--- src/rtl/divider_if.sv ---
// Load/response bus between the execute stage and the iterative divider.
interface divider_if #(
  parameter int WIDTH = 32
);
  logic             divider_load;
  logic [WIDTH-1:0] dividend;
  logic [WIDTH-1:0] divisor;
  logic             is_signed;
  logic [WIDTH-1:0] quotient;
  logic [WIDTH-1:0] remainder;
  logic             divider_resp;

  modport master (
    output divider_load,
    output dividend,
    output divisor,
    output is_signed,
    input  quotient,
    input  remainder,
    input  divider_resp
  );

  modport slave (
    input  divider_load,
    input  dividend,
    input  divisor,
    input  is_signed,
    output quotient,
    output remainder,
    output divider_resp
  );
endinterface

--- src/rtl/divider.sv ---
// Iterative radix-2 restoring divider with RV32M DIV/DIVU/REM/REMU semantics.
// One quotient bit per cycle; a final divide cycle applies the sign fix-up,
// so a normal operation responds 33 cycles after the load edge, while
// divide-by-zero and signed overflow respond right after the load edge.
module divider #(
  parameter int WIDTH = 32
) (
  input logic       clk,
  input logic       rst,
  divider_if.slave  bus
);
  localparam int CNT_W = $clog2(WIDTH) + 1;

  typedef enum logic [1:0] {
    IDLE,
    DIVIDE,
    DONE
  } state_t;

  state_t           state_q, state_d;
  logic [CNT_W-1:0] count_q, count_d;
  logic [WIDTH:0]   rem_part_q, rem_part_d;
  logic [WIDTH-1:0] dvd_shift_q, dvd_shift_d;
  logic [WIDTH-1:0] div_mag_q, div_mag_d;
  logic             q_neg_q, q_neg_d;
  logic             r_neg_q, r_neg_d;
  logic [WIDTH-1:0] quotient_q, quotient_d;
  logic [WIDTH-1:0] remainder_q, remainder_d;

  logic [WIDTH:0]   trial;
  logic [WIDTH:0]   diff;
  logic             trial_ge;
  logic             unused_rem_msb;

  // The partial remainder is always below the divisor, so its top bit is zero
  // and the shifted trial value fits in WIDTH+1 bits.
  assign trial          = {rem_part_q[WIDTH-1:0], dvd_shift_q[WIDTH-1]};
  assign diff           = trial - {1'b0, div_mag_q};
  assign trial_ge       = trial >= {1'b0, div_mag_q};
  assign unused_rem_msb = rem_part_q[WIDTH];

  assign bus.quotient     = quotient_q;
  assign bus.remainder    = remainder_q;
  assign bus.divider_resp = (state_q == DONE);

  // State and datapath registers with synchronous reset.
  always_ff @(posedge clk) begin
    if (rst) begin
      state_q     <= IDLE;
      count_q     <= '0;
      rem_part_q  <= '0;
      dvd_shift_q <= '0;
      div_mag_q   <= '0;
      q_neg_q     <= 1'b0;
      r_neg_q     <= 1'b0;
      quotient_q  <= '0;
      remainder_q <= '0;
    end else begin
      state_q     <= state_d;
      count_q     <= count_d;
      rem_part_q  <= rem_part_d;
      dvd_shift_q <= dvd_shift_d;
      div_mag_q   <= div_mag_d;
      q_neg_q     <= q_neg_d;
      r_neg_q     <= r_neg_d;
      quotient_q  <= quotient_d;
      remainder_q <= remainder_d;
    end
  end

  // Next-state: operand capture, shift/subtract iterations and sign fix-up.
  always_comb begin
    state_d     = state_q;
    count_d     = count_q;
    rem_part_d  = rem_part_q;
    dvd_shift_d = dvd_shift_q;
    div_mag_d   = div_mag_q;
    q_neg_d     = q_neg_q;
    r_neg_d     = r_neg_q;
    quotient_d  = quotient_q;
    remainder_d = remainder_q;

    case (state_q)
      IDLE: begin
        if (bus.divider_load) begin
          if (bus.divisor == '0) begin
            quotient_d  = '1;
            remainder_d = bus.dividend;
            state_d     = DONE;
          end else if (bus.is_signed && bus.dividend == {1'b1, {(WIDTH-1){1'b0}}}
                       && bus.divisor == '1) begin
            quotient_d  = {1'b1, {(WIDTH-1){1'b0}}};
            remainder_d = '0;
            state_d     = DONE;
          end else begin
            dvd_shift_d = (bus.is_signed && bus.dividend[WIDTH-1]) ? -bus.dividend : bus.dividend;
            div_mag_d   = (bus.is_signed && bus.divisor[WIDTH-1])  ? -bus.divisor  : bus.divisor;
            q_neg_d     = bus.is_signed & (bus.dividend[WIDTH-1] ^ bus.divisor[WIDTH-1]);
            r_neg_d     = bus.is_signed & bus.dividend[WIDTH-1];
            rem_part_d  = '0;
            count_d     = '0;
            state_d     = DIVIDE;
          end
        end
      end
      DIVIDE: begin
        if (count_q == CNT_W'(WIDTH)) begin
          quotient_d  = q_neg_q ? -dvd_shift_q : dvd_shift_q;
          remainder_d = r_neg_q ? -rem_part_q[WIDTH-1:0] : rem_part_q[WIDTH-1:0];
          state_d     = DONE;
        end else begin
          rem_part_d  = trial_ge ? diff : trial;
          dvd_shift_d = {dvd_shift_q[WIDTH-2:0], trial_ge};
          count_d     = count_q + 1'b1;
        end
      end
      DONE: begin
        state_d = IDLE;
      end
      default: begin
        state_d = IDLE;
      end
    endcase
  end
endmodule

--- src/flat_wrapper.sv ---
// flat-port wrapper written by rule: the top's interface ports become plain ports
module divider_flat 
#(
  parameter int WIDTH = 32
)
  (clk, rst, bus_divider_load, bus_dividend, bus_divisor, bus_is_signed, bus_quotient, bus_remainder, bus_divider_resp);
  divider_if #(.WIDTH(WIDTH)) bus_i ();
  input logic clk;
  input logic rst;
  input wire logic [$bits(bus_i.divider_load)-1:0] bus_divider_load;
  input wire logic [$bits(bus_i.dividend)-1:0] bus_dividend;
  input wire logic [$bits(bus_i.divisor)-1:0] bus_divisor;
  input wire logic [$bits(bus_i.is_signed)-1:0] bus_is_signed;
  output wire logic [$bits(bus_i.quotient)-1:0] bus_quotient;
  output wire logic [$bits(bus_i.remainder)-1:0] bus_remainder;
  output wire logic [$bits(bus_i.divider_resp)-1:0] bus_divider_resp;
  assign bus_i.divider_load = bus_divider_load;
  assign bus_i.dividend = bus_dividend;
  assign bus_i.divisor = bus_divisor;
  assign bus_i.is_signed = bus_is_signed;
  assign bus_quotient = bus_i.quotient;
  assign bus_remainder = bus_i.remainder;
  assign bus_divider_resp = bus_i.divider_resp;
  divider #(.WIDTH(WIDTH)) u_core (.clk(clk), .rst(rst), .bus(bus_i));
endmodule
--- config.mk ---
export PLATFORM = ihp-sg13g2
export DESIGN_NAME = divider_flat
export DESIGN_NICKNAME = d
export VERILOG_FILES = /design/src/rtl/divider_if.sv /design/src/rtl/divider.sv /design/src/flat_wrapper.sv
export SDC_FILE = /design/constraint.sdc
export NUM_CORES = 1
export LEC_CHECK = 0
export BUFFER_PORTS_ARGS = -buffer_cell sg13g2_buf_2
export CAP_MARGIN = 20
export CORE_MARGIN = 30
export CORE_UTILIZATION = 61
export DETAILED_ROUTE_END_ITERATION = 6
export HOLD_SLACK_MARGIN = 0.02
export PLACE_DENSITY = 0.83
export SLEW_MARGIN = 15
export SYNTH_ARGS = -nofsm -noshare
export SYNTH_HDL_FRONTEND = slang
export SYNTH_SLANG_ARGS = --single-unit
export TNS_END_PERCENT = 100
--- constraint.sdc ---
create_clock -name clk -period 2.7 [get_ports clk]
set_input_delay 0.405 -clock clk [delete_from_list [all_inputs] [get_ports clk]]
set_output_delay 0.405 -clock clk [all_outputs]
set_load 0.01 [all_outputs]
==> impl_metrics.csv, run 1 <==
group,metric,value,unit
logic_synthesis,syn-instance-count,1785,
sta,report.final.setup_viol,0,
setup_path,worstPathArrival,2.66,ns
run_status,failed_checks,"max-fanout violations",
die,placement_rows,51,
logic_synthesis,synth_ff_type,"dfrbpq_1",
placement,placed_cell_count,1999,
clock_network,buffer_count_from_post_cts_setup_fixing,0,
logic_synthesis,synth_top_area_share,35.4,%
clock_network,ctsHoldBuffers,0,
power,netSwitchingFraction,22.6,%
logic_synthesis,count_of_cell_types_in_the_netlist,34,
cells_and_area,final_cells,2058,
power,total_leakage_power,829,nW
sta,period_share,90.1,%
placement,detailedPlacementHpwl,41200,um
detailed_routing,drc_errors,0,
sta,hold_viol,0,
detailed_routing,detail_route.wirelength.metal2,25800,um
cells_and_area,final_common_cell,"nand2_1",
clock_network,clk_sink_count,170,
clock_network,clock_tree.buffer_depth,3,
placement,globalplace.congestion,0.540,
sta,grt_setup_unrepaired,"false",
worst_hold_path,hold_depth,2,
power,power-per-cell-area,282,nW/um^2
setup_path,critPathCaptureType,"flop",
detailed_routing,route.metal4.wl,3630,um
clock_network,tritoncts_clock_tree,"built",
cells_and_area,final.fill_count,1893,
die,n_tap_cell,0,
power,comb_power_share,16.4,%
placement,io_buffer_count,132,
detailed_routing,drt.antenna.violating_nets,0,
logic_synthesis,postSynthRegisterBits,170,
sta,fin_crit,2.43,ns
detailed_routing,post_drt_wl_per_cell,24.8,um
sta,max_freq,411,MHz
clock_network,cts.clk_slew.worst_paths,0.03,ns
logic_synthesis,netlist.top_cell.by_area,"dfrbpq_1",
die,die-height,256,um
logic_synthesis,synth.yosys.seq_area_share,35.4,%
sta,max_fanout_violation_count,1,
flow_run,max_cap_viol_count,0,
setup_path,reg2reg_to,"u_core.rem_part_q[21]",
global_routing,global_route.overflow_total,0,
global_routing,vias_in_the_first_global_route,12052,
clock_network,cts-root-buf,"buf_8",
detailed_routing,route.metal3.wl,21600,um
clock_network,clk-insertion-delay-late,0.38,ns
die,dieWidth,256,um
worst_hold_path,min-delay-start,"rst",
global_routing,maximum_number_of_pins_on_one_net_before_global_route_repair,17,
worst_hold_path,min_delay_worst_endpoint,"u_core.bus.remainder[22]",
detailed_routing,detail_route.vias_per_cell,6.15,
setup_path,setup.worst_path.start_class,"flop",
detailed_routing,totalWireLength,51000,um
logic_synthesis,postSynthAreaPerCell,13.2,sq um
setup_path,reg2reg_slack,0.27,ns
global_routing,antenna_violations_before_repair,0,
detailed_routing,dr.first_iter.drc_count,1008,
setup_path,ff2ff_path_depth,14,
power,power.net_switching,0.00169,W
logic_synthesis,mapped_area,23500,sq um
worst_hold_path,min-delay-path-class,"in -> reg",
power,power.ir.vdd_worst,0.00657,V
sta,fin_worst_skew,0.00823,ns
sta,tns,0,ns
run_status,status,"complete, but fails checks",
die,ioPinCount,133,
global_routing,first_pass_grt_wire_length,79500,um
cells_and_area,post_route_cells_drive_above_1_share,9.72,%
sta,worst_slew_margin_rel,80.7,%
setup_path,crit_required,2.93,ns
sta,worst_slew_pin_slew,0.484,ns
logic_synthesis,number_of_warnings_printed_during_yosys_synthesis,1,
sta,report.final.slew_viol_count,0,
cells_and_area,layout_common_cells,"nand2_1, nor2_1, dfrbpq_1, tiehi, a21oi_1",
detailed_routing,drtPass1Iterations,6,
clock_network,number_of_resized_instances_in_the_post_cts_repair_step,0,
global_routing,globalRouteTotalUtil,10.1,%
cells_and_area,antennaDiodeCount,0,
power,p_int,0.00582,W
clock_network,cts_buffer_count,49,
die,floorplan.initialDensity,62.2,%
power,share_seq_of_total_power,48.8,%
setup_path,path_class,"reg -> reg",
power,power_frac_clock,34.8,%
cells_and_area,nNetsFinal,2118,
setup_path,critical_path.max_fanout,7,
die,core_region_area,37800,sq um
logic_synthesis,post_synth_main_area_contributors,"dfrbpq_1, xnor2_1, a21oi_1",
die,die-area,65700,sq um
detailed_routing,vias_after_detailed_routing,12660,
setup_path,r2r_start,"u_core.dvd_shift_q[31]",
cells_and_area,area.growth.synth_to_final,13.4,%
clock_network,htree_levels,5,
power by group through the flow:
| stage | registers [W] | logic (W) | clock network, W |
|---|---|---|---|
| global route | 0.00368 | 0.00135 | 0.00275 |
| detailed placement | 0.00369 | 0.00119 | 0 |
| global placement | 0.00369 | 0.00115 | 0 |
| floorplan | 0.00360 | 0.00105 | 0 |
| CTS | 0.00366 | 0.00120 | 0.00263 |
| finish | 0.00367 | 0.00123 | 0.00261 |
worst max-delay path, cell delays in order (launching register included):
cell	delay, ns
dfrbpq_1	0.25
nor2b_1	0.16
a221oi_1	0.13
buf_1	0.14
o21ai_1	0.11
a21o_1	0.15
a21oi_1	0.12
nor3_1	0.22
nor3_1	0.11
nor4_1	0.19
buf_2	0.18
buf_1	0.19
nor3_1	0.09
xnor2_1	0.12
o21ai_1	0.13
cell families (layout without fill, tap and decap cells):
family                 after synthesis  in the layout  share of synthesized area [%]
buffers and inverters              313            417                           10.3
AND/OR/NAND/NOR                    727            727                           26.5
XOR/XNOR                           177            177                           10.9
AO/OA/AOI/OAI                      394            394                           16.6
multiplexers                         3              3                          0.232
flip-flops                         170            170                           35.4
other                                1            170                         0.0309
metrics by stage:
stage	instance area (sq um)	hold slack [ns]	power (W)	setup slack (ns)	utilization (%)
2_1_floorplan	24700	0.284	0.00465	0.354	-
3_3_place_gp	25100	0.283	0.00484	0.0942	66.4
3_5_place_dp	25100	0.290	0.00488	0.0484	66.4
4_1_cts	26600	0.206	0.00749	0.232	70.6
5_1_grt	26600	0.195	0.00777	0.0436	70.6
6_report	26600	0.226	0.00751	0.268	70.6
final cells by class:
type	instances	area, sq um	area share, %
clock inverter	10	54.4	0.204
tie	170	1230	4.63
timing repair buffer	296	2450	9.19
multi-input combinational	1301	12700	47.8
sequential	170	8330	31.3
inverter	62	339	1.27
clock buffer	49	1500	5.64
routing by layer:
| metal | track usage, % | vias to the layer above | share of wire (%) |
|---|---|---|---|
| Metal4 | 0.578 | 0 | 7.1 |
| Metal1 | - | 6440 | - |
| Metal3 | 15.2 | 556 | 42 |
| Metal2 | 25.8 | 5664 | 51 |
| Metal5 | 0 | - | 0 |
synthesized netlist by cell type (4+ instances only):
| master | n |
|---|---|
| and4_1 | 4 |
| buf_8 | 4 |
| or3_1 | 9 |
| nor2_1 | 179 |
| nand2b_1 | 45 |
| buf_1 | 193 |
| or4_1 | 10 |
| a221oi_1 | 40 |
| and2_1 | 24 |
| o21ai_1 | 148 |
| a22oi_1 | 41 |
| nand2_1 | 191 |
| nand3_1 | 36 |
| nor3_1 | 92 |
| a21o_1 | 7 |
| or2_1 | 18 |
| nor2b_1 | 44 |
| xor2_1 | 48 |
| nor4_1 | 30 |
| and3_1 | 5 |
| nand4_1 | 28 |
| inv_1 | 61 |
| nand3b_1 | 6 |
| buf_4 | 18 |
| dfrbpq_1 | 170 |
| buf_2 | 36 |
| a21oi_1 | 158 |
| xnor2_1 | 129 |
registers in the layout, indices dropped and copies added, names as in the netlist:
| name | flops |
|---|---|
| u_core.r_neg_q | 1 |
| u_core.count_q | 6 |
| u_core.state_q | 2 |
| u_core.div_mag_q | 32 |
| u_core.q_neg_q | 1 |
| u_core.rem_part_q | 32 |
| u_core.dvd_shift_q | 32 |
| u_core.bus.remainder | 32 |
| u_core.bus.quotient | 32 |
worst max-delay path by stage:
stage	startpoint	to	slack, ns	cells after the start
2_1_floorplan	bus_divisor[0]	u_core.bus.remainder[18]	0.35	18
3_3_place_gp	bus_dividend[1]	u_core.bus.remainder[1]	0.09	14
3_5_place_dp	bus_dividend[1]	u_core.bus.remainder[1]	0.05	14
4_1_cts	u_core.dvd_shift_q[31]	u_core.rem_part_q[21]	0.23	14
5_1_grt	u_core.dvd_shift_q[31]	u_core.rem_part_q[21]	0.04	14
6_report	u_core.dvd_shift_q[31]	u_core.rem_part_q[21]	0.27	14
Power figures use the tool's default switching activity.
==> run 2, diff against run 1 <==
Settings changed: CORE_ASPECT_RATIO from default to 1.1, CORE_MARGIN 30 to 20.
==> run 2 against run 1 <==
The flow still finishes with violations (max-fanout violations). Total power decreased by 0.11%. Final cell count barely moved. Clock power about the same. Maximum frequency shrank 1.8%. Final area up 0.22%. Global-route usage rose by 1.7 points. Die area shrank 15%. Register-to-register slack got worse by 0.04 ns. Worst hold slack better by 0.0018 ns. Clock skew increased by 0.019 ns. Via count increased by 1.2%. Critical path type unchanged. Critical endpoint is now u_core.rem_part_q[8]. Largest cell class unchanged. Largest power group unchanged. Highest routed layer is now Metal5.
==> impl_metrics.csv, run 2 (synthesized netlist as in run 1, its figures left out) <==
group,metric,value,unit
clock_network,tritoncts_clock_tree,"built",
setup_path,worstPathArrival,2.73,ns
worst_hold_path,min-delay-path-class,"in -> reg",
detailed_routing,vias_after_detailed_routing,12806,
clock_network,number_of_resized_instances_in_the_post_cts_repair_step,0,
cells_and_area,nNetsFinal,2119,
setup_path,capturing_instance_or_port_of_the_critical_path,"u_core.rem_part_q[8]",
cells_and_area,final.fill_count,1799,
global_routing,vias_in_the_first_global_route,12276,
setup_path,timing.critical_path.slowest_cell_delay,0.26,ns
die,die-height,246,um
sta,worst_slew_pin_slew,0.514,ns
cells_and_area,area.growth.synth_to_final,13.7,%
sta,tns,0,ns
clock_network,clock_tree.buffer_depth,3,
clock_network,cts-root-buf,"buf_8",
setup_path,crit_required,2.95,ns
cells_and_area,final_common_cell,"nand2_1",
power,power-per-cell-area,281,nW/um^2
detailed_routing,detail_route.vias_per_cell,6.22,
detailed_routing,post_drt_wl_per_cell,24.4,um
power,power.ir.vdd_worst,0.00615,V
die,floorplan.initialDensity,62.8,%
setup_path,path_class,"reg -> reg",
sta,hold_viol,0,
placement,io_buffer_count,132,
sta,fin_crit,2.48,ns
setup_path,ff2ff_path_depth,15,
setup_path,reg2reg_to,"u_core.rem_part_q[8]",
cells_and_area,post_route_cells_drive_above_1_share,10.3,%
clock_network,ctsHoldBuffers,0,
placement,globalplace.congestion,0.536,
sta,grt_setup_unrepaired,"false",
die,die-area,55800,sq um
die,core_region_area,37400,sq um
sta,max_fanout_violation_count,1,
setup_path,critical-path-top-cell-by-count,"nor4_1",
cells_and_area,fin_area,26700,sq um
clock_network,buffer_count_from_post_cts_setup_fixing,0,
sta,period_share,91.7,%
flow_run,max_cap_viol_count,0,
global_routing,global_route.overflow_total,0,
setup_path,r2r_start,"u_core.div_mag_q[8]",
worst_hold_path,min-delay-start,"rst",
die,ioPinCount,133,
setup_path,setup.worst_path.start_class,"flop",
run_status,status,"complete, but fails checks",
clock_network,cts_buffer_count,49,
detailed_routing,totalWireLength,50200,um
setup_path,critical_path.max_fanout,8,
clock_network,clk-insertion-delay-late,0.39,ns
global_routing,first_pass_grt_wire_length,79500,um
die,dieWidth,227,um
sta,report.final.setup_viol,0,
global_routing,globalRouteTotalUtil,11.8,%
setup_path,critPathCaptureType,"flop",
detailed_routing,drt.antenna.violating_nets,0,
power,total_leakage_power,816,nW
detailed_routing,drc_errors,0,
placement,dpl-instance-area,25100,sq um
sta,fin_worst_skew,0.0269,ns
detailed_routing,dr.first_iter.drc_count,993,
clock_network,clk_sink_count,170,
sta,worst_slew_margin_rel,79.5,%
setup_path,crit_path_cells,"nor2b_1 -> nor4_1 -> nand4_1 -> buf_2 -> or2_1 -> a21oi_1 -> nor3_1 -> nor3_1 -> nor4_1 -> buf_2 -> buf_1 -> buf_1 -> nor4_1 -> xnor2_1 -> o21ai_1",
clock_network,cts.clk_slew.worst_paths,0.03,ns
placement,detailedPlacementHpwl,40100,um
detailed_routing,drtPass1Iterations,5,
run_status,failed_checks,"max-fanout violations",
sta,report.final.slew_viol_count,0,
die,placement_rows,53,
cells_and_area,layout_common_cells,"nand2_1, nor2_1, dfrbpq_1, tiehi, a21oi_1",
clock_network,htree_levels,5,
global_routing,maximum_number_of_pins_on_one_net_before_global_route_repair,17,
setup_path,setup.worst_path.start,"u_core.div_mag_q[8]",
setup_path,critical-path-slowest-cell,"nor4_1",
setup_path,reg2reg_slack,0.22,ns
cells_and_area,final_cell_utilization_of_the_core,71.4,%
die,n_tap_cell,0,
sta,max_freq,404,MHz
global_routing,antenna_violations_before_repair,0,
cells_and_area,antennaDiodeCount,0,
[run 2: changes by cell type in the layout (fill, tap and decap cells not counted)]
cell	delta
buf_8	+2
buf_2	+10
buf_1	-11
[run 2: critical path, delay by kind of cell (launching register included)]
kind | cells | cell delay [ns]
flip-flops | 1 | 0.20
XOR/XNOR | 1 | 0.14
buffers and inverters | 4 | 0.59
AND/OR/NAND/NOR | 8 | 1.23
AO/OA/AOI/OAI | 2 | 0.21
[run 2: per-stage QoR]
stage / std cells / setup slack [ns] / total power (W) / hold slack, ns
6_report: 2059 / 0.223 / 0.00750 / 0.228
5_1_grt: 2059 / 0.0442 / 0.00777 / 0.171
4_1_cts: 2058 / 0.243 / 0.00748 / 0.219
3_5_place_dp: 1999 / 0.0985 / 0.00489 / 0.286
3_3_place_gp: 1999 / 0.242 / 0.00485 / 0.286
2_1_floorplan: 1954 / 0.354 / 0.00465 / 0.284
[run 2: layout make-up]
| cell class | instances | area, sq um | share of cell area (%) |
|---|---|---|---|
| timing repair buffer | 297 | 2510 | 9.39 |
| sequential | 170 | 8330 | 31.2 |
| multi-input combinational | 1301 | 12700 | 47.7 |
| inverter | 62 | 339 | 1.27 |
| tie | 170 | 1230 | 4.62 |
| clock inverter | 10 | 54.4 | 0.204 |
| clock buffer | 49 | 1500 | 5.63 |
[run 2: how the worst min path moves through the flow]
stage / endpoint / cells after the start
after detailed placement: u_core.bus.quotient[5] / 2
final: u_core.dvd_shift_q[30] / 2
after floorplan: u_core.dvd_shift_q[26] / 2
after global routing: u_core.dvd_shift_q[30] / 2
after CTS: u_core.dvd_shift_q[30] / 2
after global placement: u_core.bus.quotient[1] / 2
[run 2: where the power goes]
part	switching (W)	internal [W]	total (W)
registers	0.000106	0.00356	0.00366
clock network	0.000830	0.00177	0.00260
logic	0.000742	0.000497	0.00124
total	0.00168	0.00582	0.00750
[run 2: per-layer routing]
metal,track usage [%],vias up,wire [um]
Metal1,-,6459,-
Metal2,30.8,5693,25500
Metal3,16.9,647,20300
Metal4,1.28,7,4400
Metal5,0,-,27
==> run 3, diff against run 2 <==
Settings changed: CELL_PAD_IN_SITES_DETAIL_PLACEMENT from default to 0, CELL_PAD_IN_SITES_GLOBAL_PLACEMENT from default to 2, CORE_UTILIZATION 61 to 38, PLACE_DENSITY 0.83 to default, PLACE_DENSITY_LB_ADDON from default to 0.1.
==> run 3 against run 2 <==
The run still ends with max-fanout violations unresolved. Clock power up 2%. Sequential power about the same. Clock skew down 0.015 ns.
==> impl_metrics.csv, run 3 (synthesized netlist as in run 1, its figures left out) <==
group,metric,value,unit
global_routing,vias_in_the_first_global_route,12574,
clock_network,tritoncts_clock_tree,"built",
cells_and_area,antennaDiodeCount,0,
setup_path,timing.critical_path.slowest_cell_delay,0.39,ns
die,die-height,301,um
worst_hold_path,min-delay-path-class,"in -> reg",
setup_path,crit_required,2.97,ns
die,die-area,83300,sq um
setup_path,setup.worst_path.start_class,"flop",
sta,tns,0,ns
setup_path,crit_path_cells,"nor4_1 -> nand4_1 -> o21ai_1 -> nand4_1 -> nor3_1 -> nand2b_1 -> nand2_1 -> xor2_1 -> a21oi_1 -> mux2_1 -> and2_1",
placement,dpl-instance-area,25300,sq um
detailed_routing,totalWireLength,56000,um
die,placement_rows,68,
sta,fin_crit,2.33,ns
die,ioPinCount,133,
detailed_routing,post_drt_wl_per_cell,27.0,um
flow_run,max_cap_viol_count,0,
cells_and_area,area.growth.synth_to_final,14.3,%
setup_path,critical-path-top-cell-by-count,"nand4_1",
detailed_routing,dr.first_iter.drc_count,607,
global_routing,antenna_violations_before_repair,0,
setup_path,critical_path.max_fanout,6,
clock_network,clk_sink_count,170,
clock_network,ctsHoldBuffers,0,
setup_path,r2r_start,"u_core.dvd_shift_q[5]",
clock_network,number_of_resized_instances_in_the_post_cts_repair_step,0,
detailed_routing,vias_after_detailed_routing,12284,
clock_network,cts_buffer_count,49,
cells_and_area,fin_area,26800,sq um
setup_path,setup.worst_path.start,"u_core.dvd_shift_q[5]",
cells_and_area,final_common_cell,"nand2_1",
cells_and_area,post_route_cells_drive_above_1_share,10.5,%
power,total_leakage_power,2220,nW
global_routing,global_route.overflow_total,0,
power,p_int,0.00584,W
power,netSwitchingFraction,23.0,%
sta,report.final.setup_viol,0,
clock_network,cts.clk_slew.worst_paths,0.03,ns
global_routing,globalRouteTotalUtil,8.81,%
setup_path,worstPathArrival,2.59,ns
power,share_seq_of_total_power,48.2,%
setup_path,worstPathBufferInverterCount,0,
sta,fin_worst_skew,0.0123,ns
sta,hold_viol,0,
detailed_routing,top_layer_used,"Metal5",
cells_and_area,final.fill_count,3910,
power,power-per-cell-area,283,nW/um^2
cells_and_area,layout_common_cells,"nand2_1, nor2_1, dfrbpq_1, tiehi, a21oi_1",
placement,placement.setup.worst_slack,0.0610,ns
run_status,status,"complete, but fails checks",
detailed_routing,route.metal3.wl,24800,um
sta,grt_setup_unrepaired,"false",
sta,max_freq,430,MHz
placement,io_buffer_count,132,
detailed_routing,detail_route.vias_per_cell,5.93,
sta,report.final.slew_viol_count,0,
detailed_routing,route.metal4.wl,1650,um
sta,worst_slew_pin_slew,0.532,ns
detailed_routing,detail_route.wirelength.metal2,29500,um
detailed_routing,drc_errors,0,
power,power.net_switching,0.00175,W
cells_and_area,nNetsFinal,2132,
global_routing,maximum_number_of_pins_on_one_net_before_global_route_repair,17,
detailed_routing,drtPass1Iterations,5,
die,n_tap_cell,0,
sta,period_share,86.1,%
sta,final.setup.worst_slack,0.375,ns
die,floorplan.initialDensity,38.6,%
die,core_region_area,60800,sq um
clock_network,buffer_count_from_post_cts_setup_fixing,0,
run_status,failed_checks,"max-fanout violations",
clock_network,clk-insertion-delay-late,0.39,ns
sta,worst_slew_margin_rel,78.8,%
setup_path,critical-path-slowest-cell,"nor4_1",
cells_and_area,final_cell_utilization_of_the_core,44.1,%
clock_network,cts-root-buf,"buf_8",
sta,max_fanout_violation_count,1,
global_routing,first_pass_grt_wire_length,85500,um
die,dieWidth,277,um
setup_path,path_class,"reg -> reg",
sta,finalHoldWorstSlack,0.243,ns
clock_network,clock_tree.buffer_depth,3,
placement,detailedPlacementHpwl,45900,um
placement,globalplace.congestion,0.511,
setup_path,critPathCaptureType,"flop",
power,comb_power_share,16.7,%
clock_network,htree_levels,5,
setup_path,path_delay_family,"simple AND/OR/NAND/NOR gates",
power,power_frac_clock,35.1,%
worst_hold_path,min-delay-start,"rst",
power,power.ir.vdd_worst,0.0195,V
detailed_routing,drt.antenna.violating_nets,0,
-- run 3: cell type report --
| cell class | instances | area, sq um | area share (%) |
|---|---|---|---|
| Sequential cell | 170 | 8330 | 31.0 |
| Timing Repair Buffer | 310 | 2650 | 9.88 |
| Multi-Input combinational cell | 1301 | 12700 | 47.4 |
| Clock buffer | 49 | 1500 | 5.60 |
| Tie cell | 170 | 1230 | 4.60 |
| Inverter | 62 | 339 | 1.26 |
| Clock inverter | 10 | 54.4 | 0.203 |
-- run 3: through the flow --
stage	std cells	total power, W
finish	2072	0.00759
global route	2072	0.00792
CTS	2072	0.00764
detailed placement	2013	0.00496
global placement	2013	0.00496
floorplan	1954	0.00465
-- run 3: power by group through the flow --
| stage | clock, W | sequential, W | combinational (W) |
|---|---|---|---|
| global placement | 0 | 0.00369 | 0.00126 |
| detailed placement | 0 | 0.00369 | 0.00127 |
| CTS | 0.00271 | 0.00366 | 0.00127 |
| global route | 0.00282 | 0.00368 | 0.00143 |
| finish | 0.00266 | 0.00366 | 0.00127 |
| floorplan | 0 | 0.00360 | 0.00105 |
-- run 3: per-layer routing --
layer   GRT usage (%)  vias up
Metal5              0        -
Metal4          0.420        5
Metal3           14.2      189
Metal2           21.4     5610
Metal1              -     6480
-- run 3: final timing paths --
kind | to | slack, ns | cells past startpoint
max | u_core.bus.quotient[30] | 0.37 | 11
min | u_core.bus.remainder[20] | 0.24 | 2
max reg2reg | u_core.bus.quotient[30] | 0.37 | 11
min reg2reg | u_core.bus.quotient[31] | 0.29 | 2
-- run 3: worst register-to-register path, stage delays in order, from the launching register on --
cell,delay [ns]
dfrbpq_1,0.23
nor4_1,0.39
nand4_1,0.19
o21ai_1,0.27
nand4_1,0.25
nor3_1,0.23
nand2b_1,0.15
nand2_1,0.08
xor2_1,0.12
a21oi_1,0.08
mux2_1,0.15
and2_1,0.08
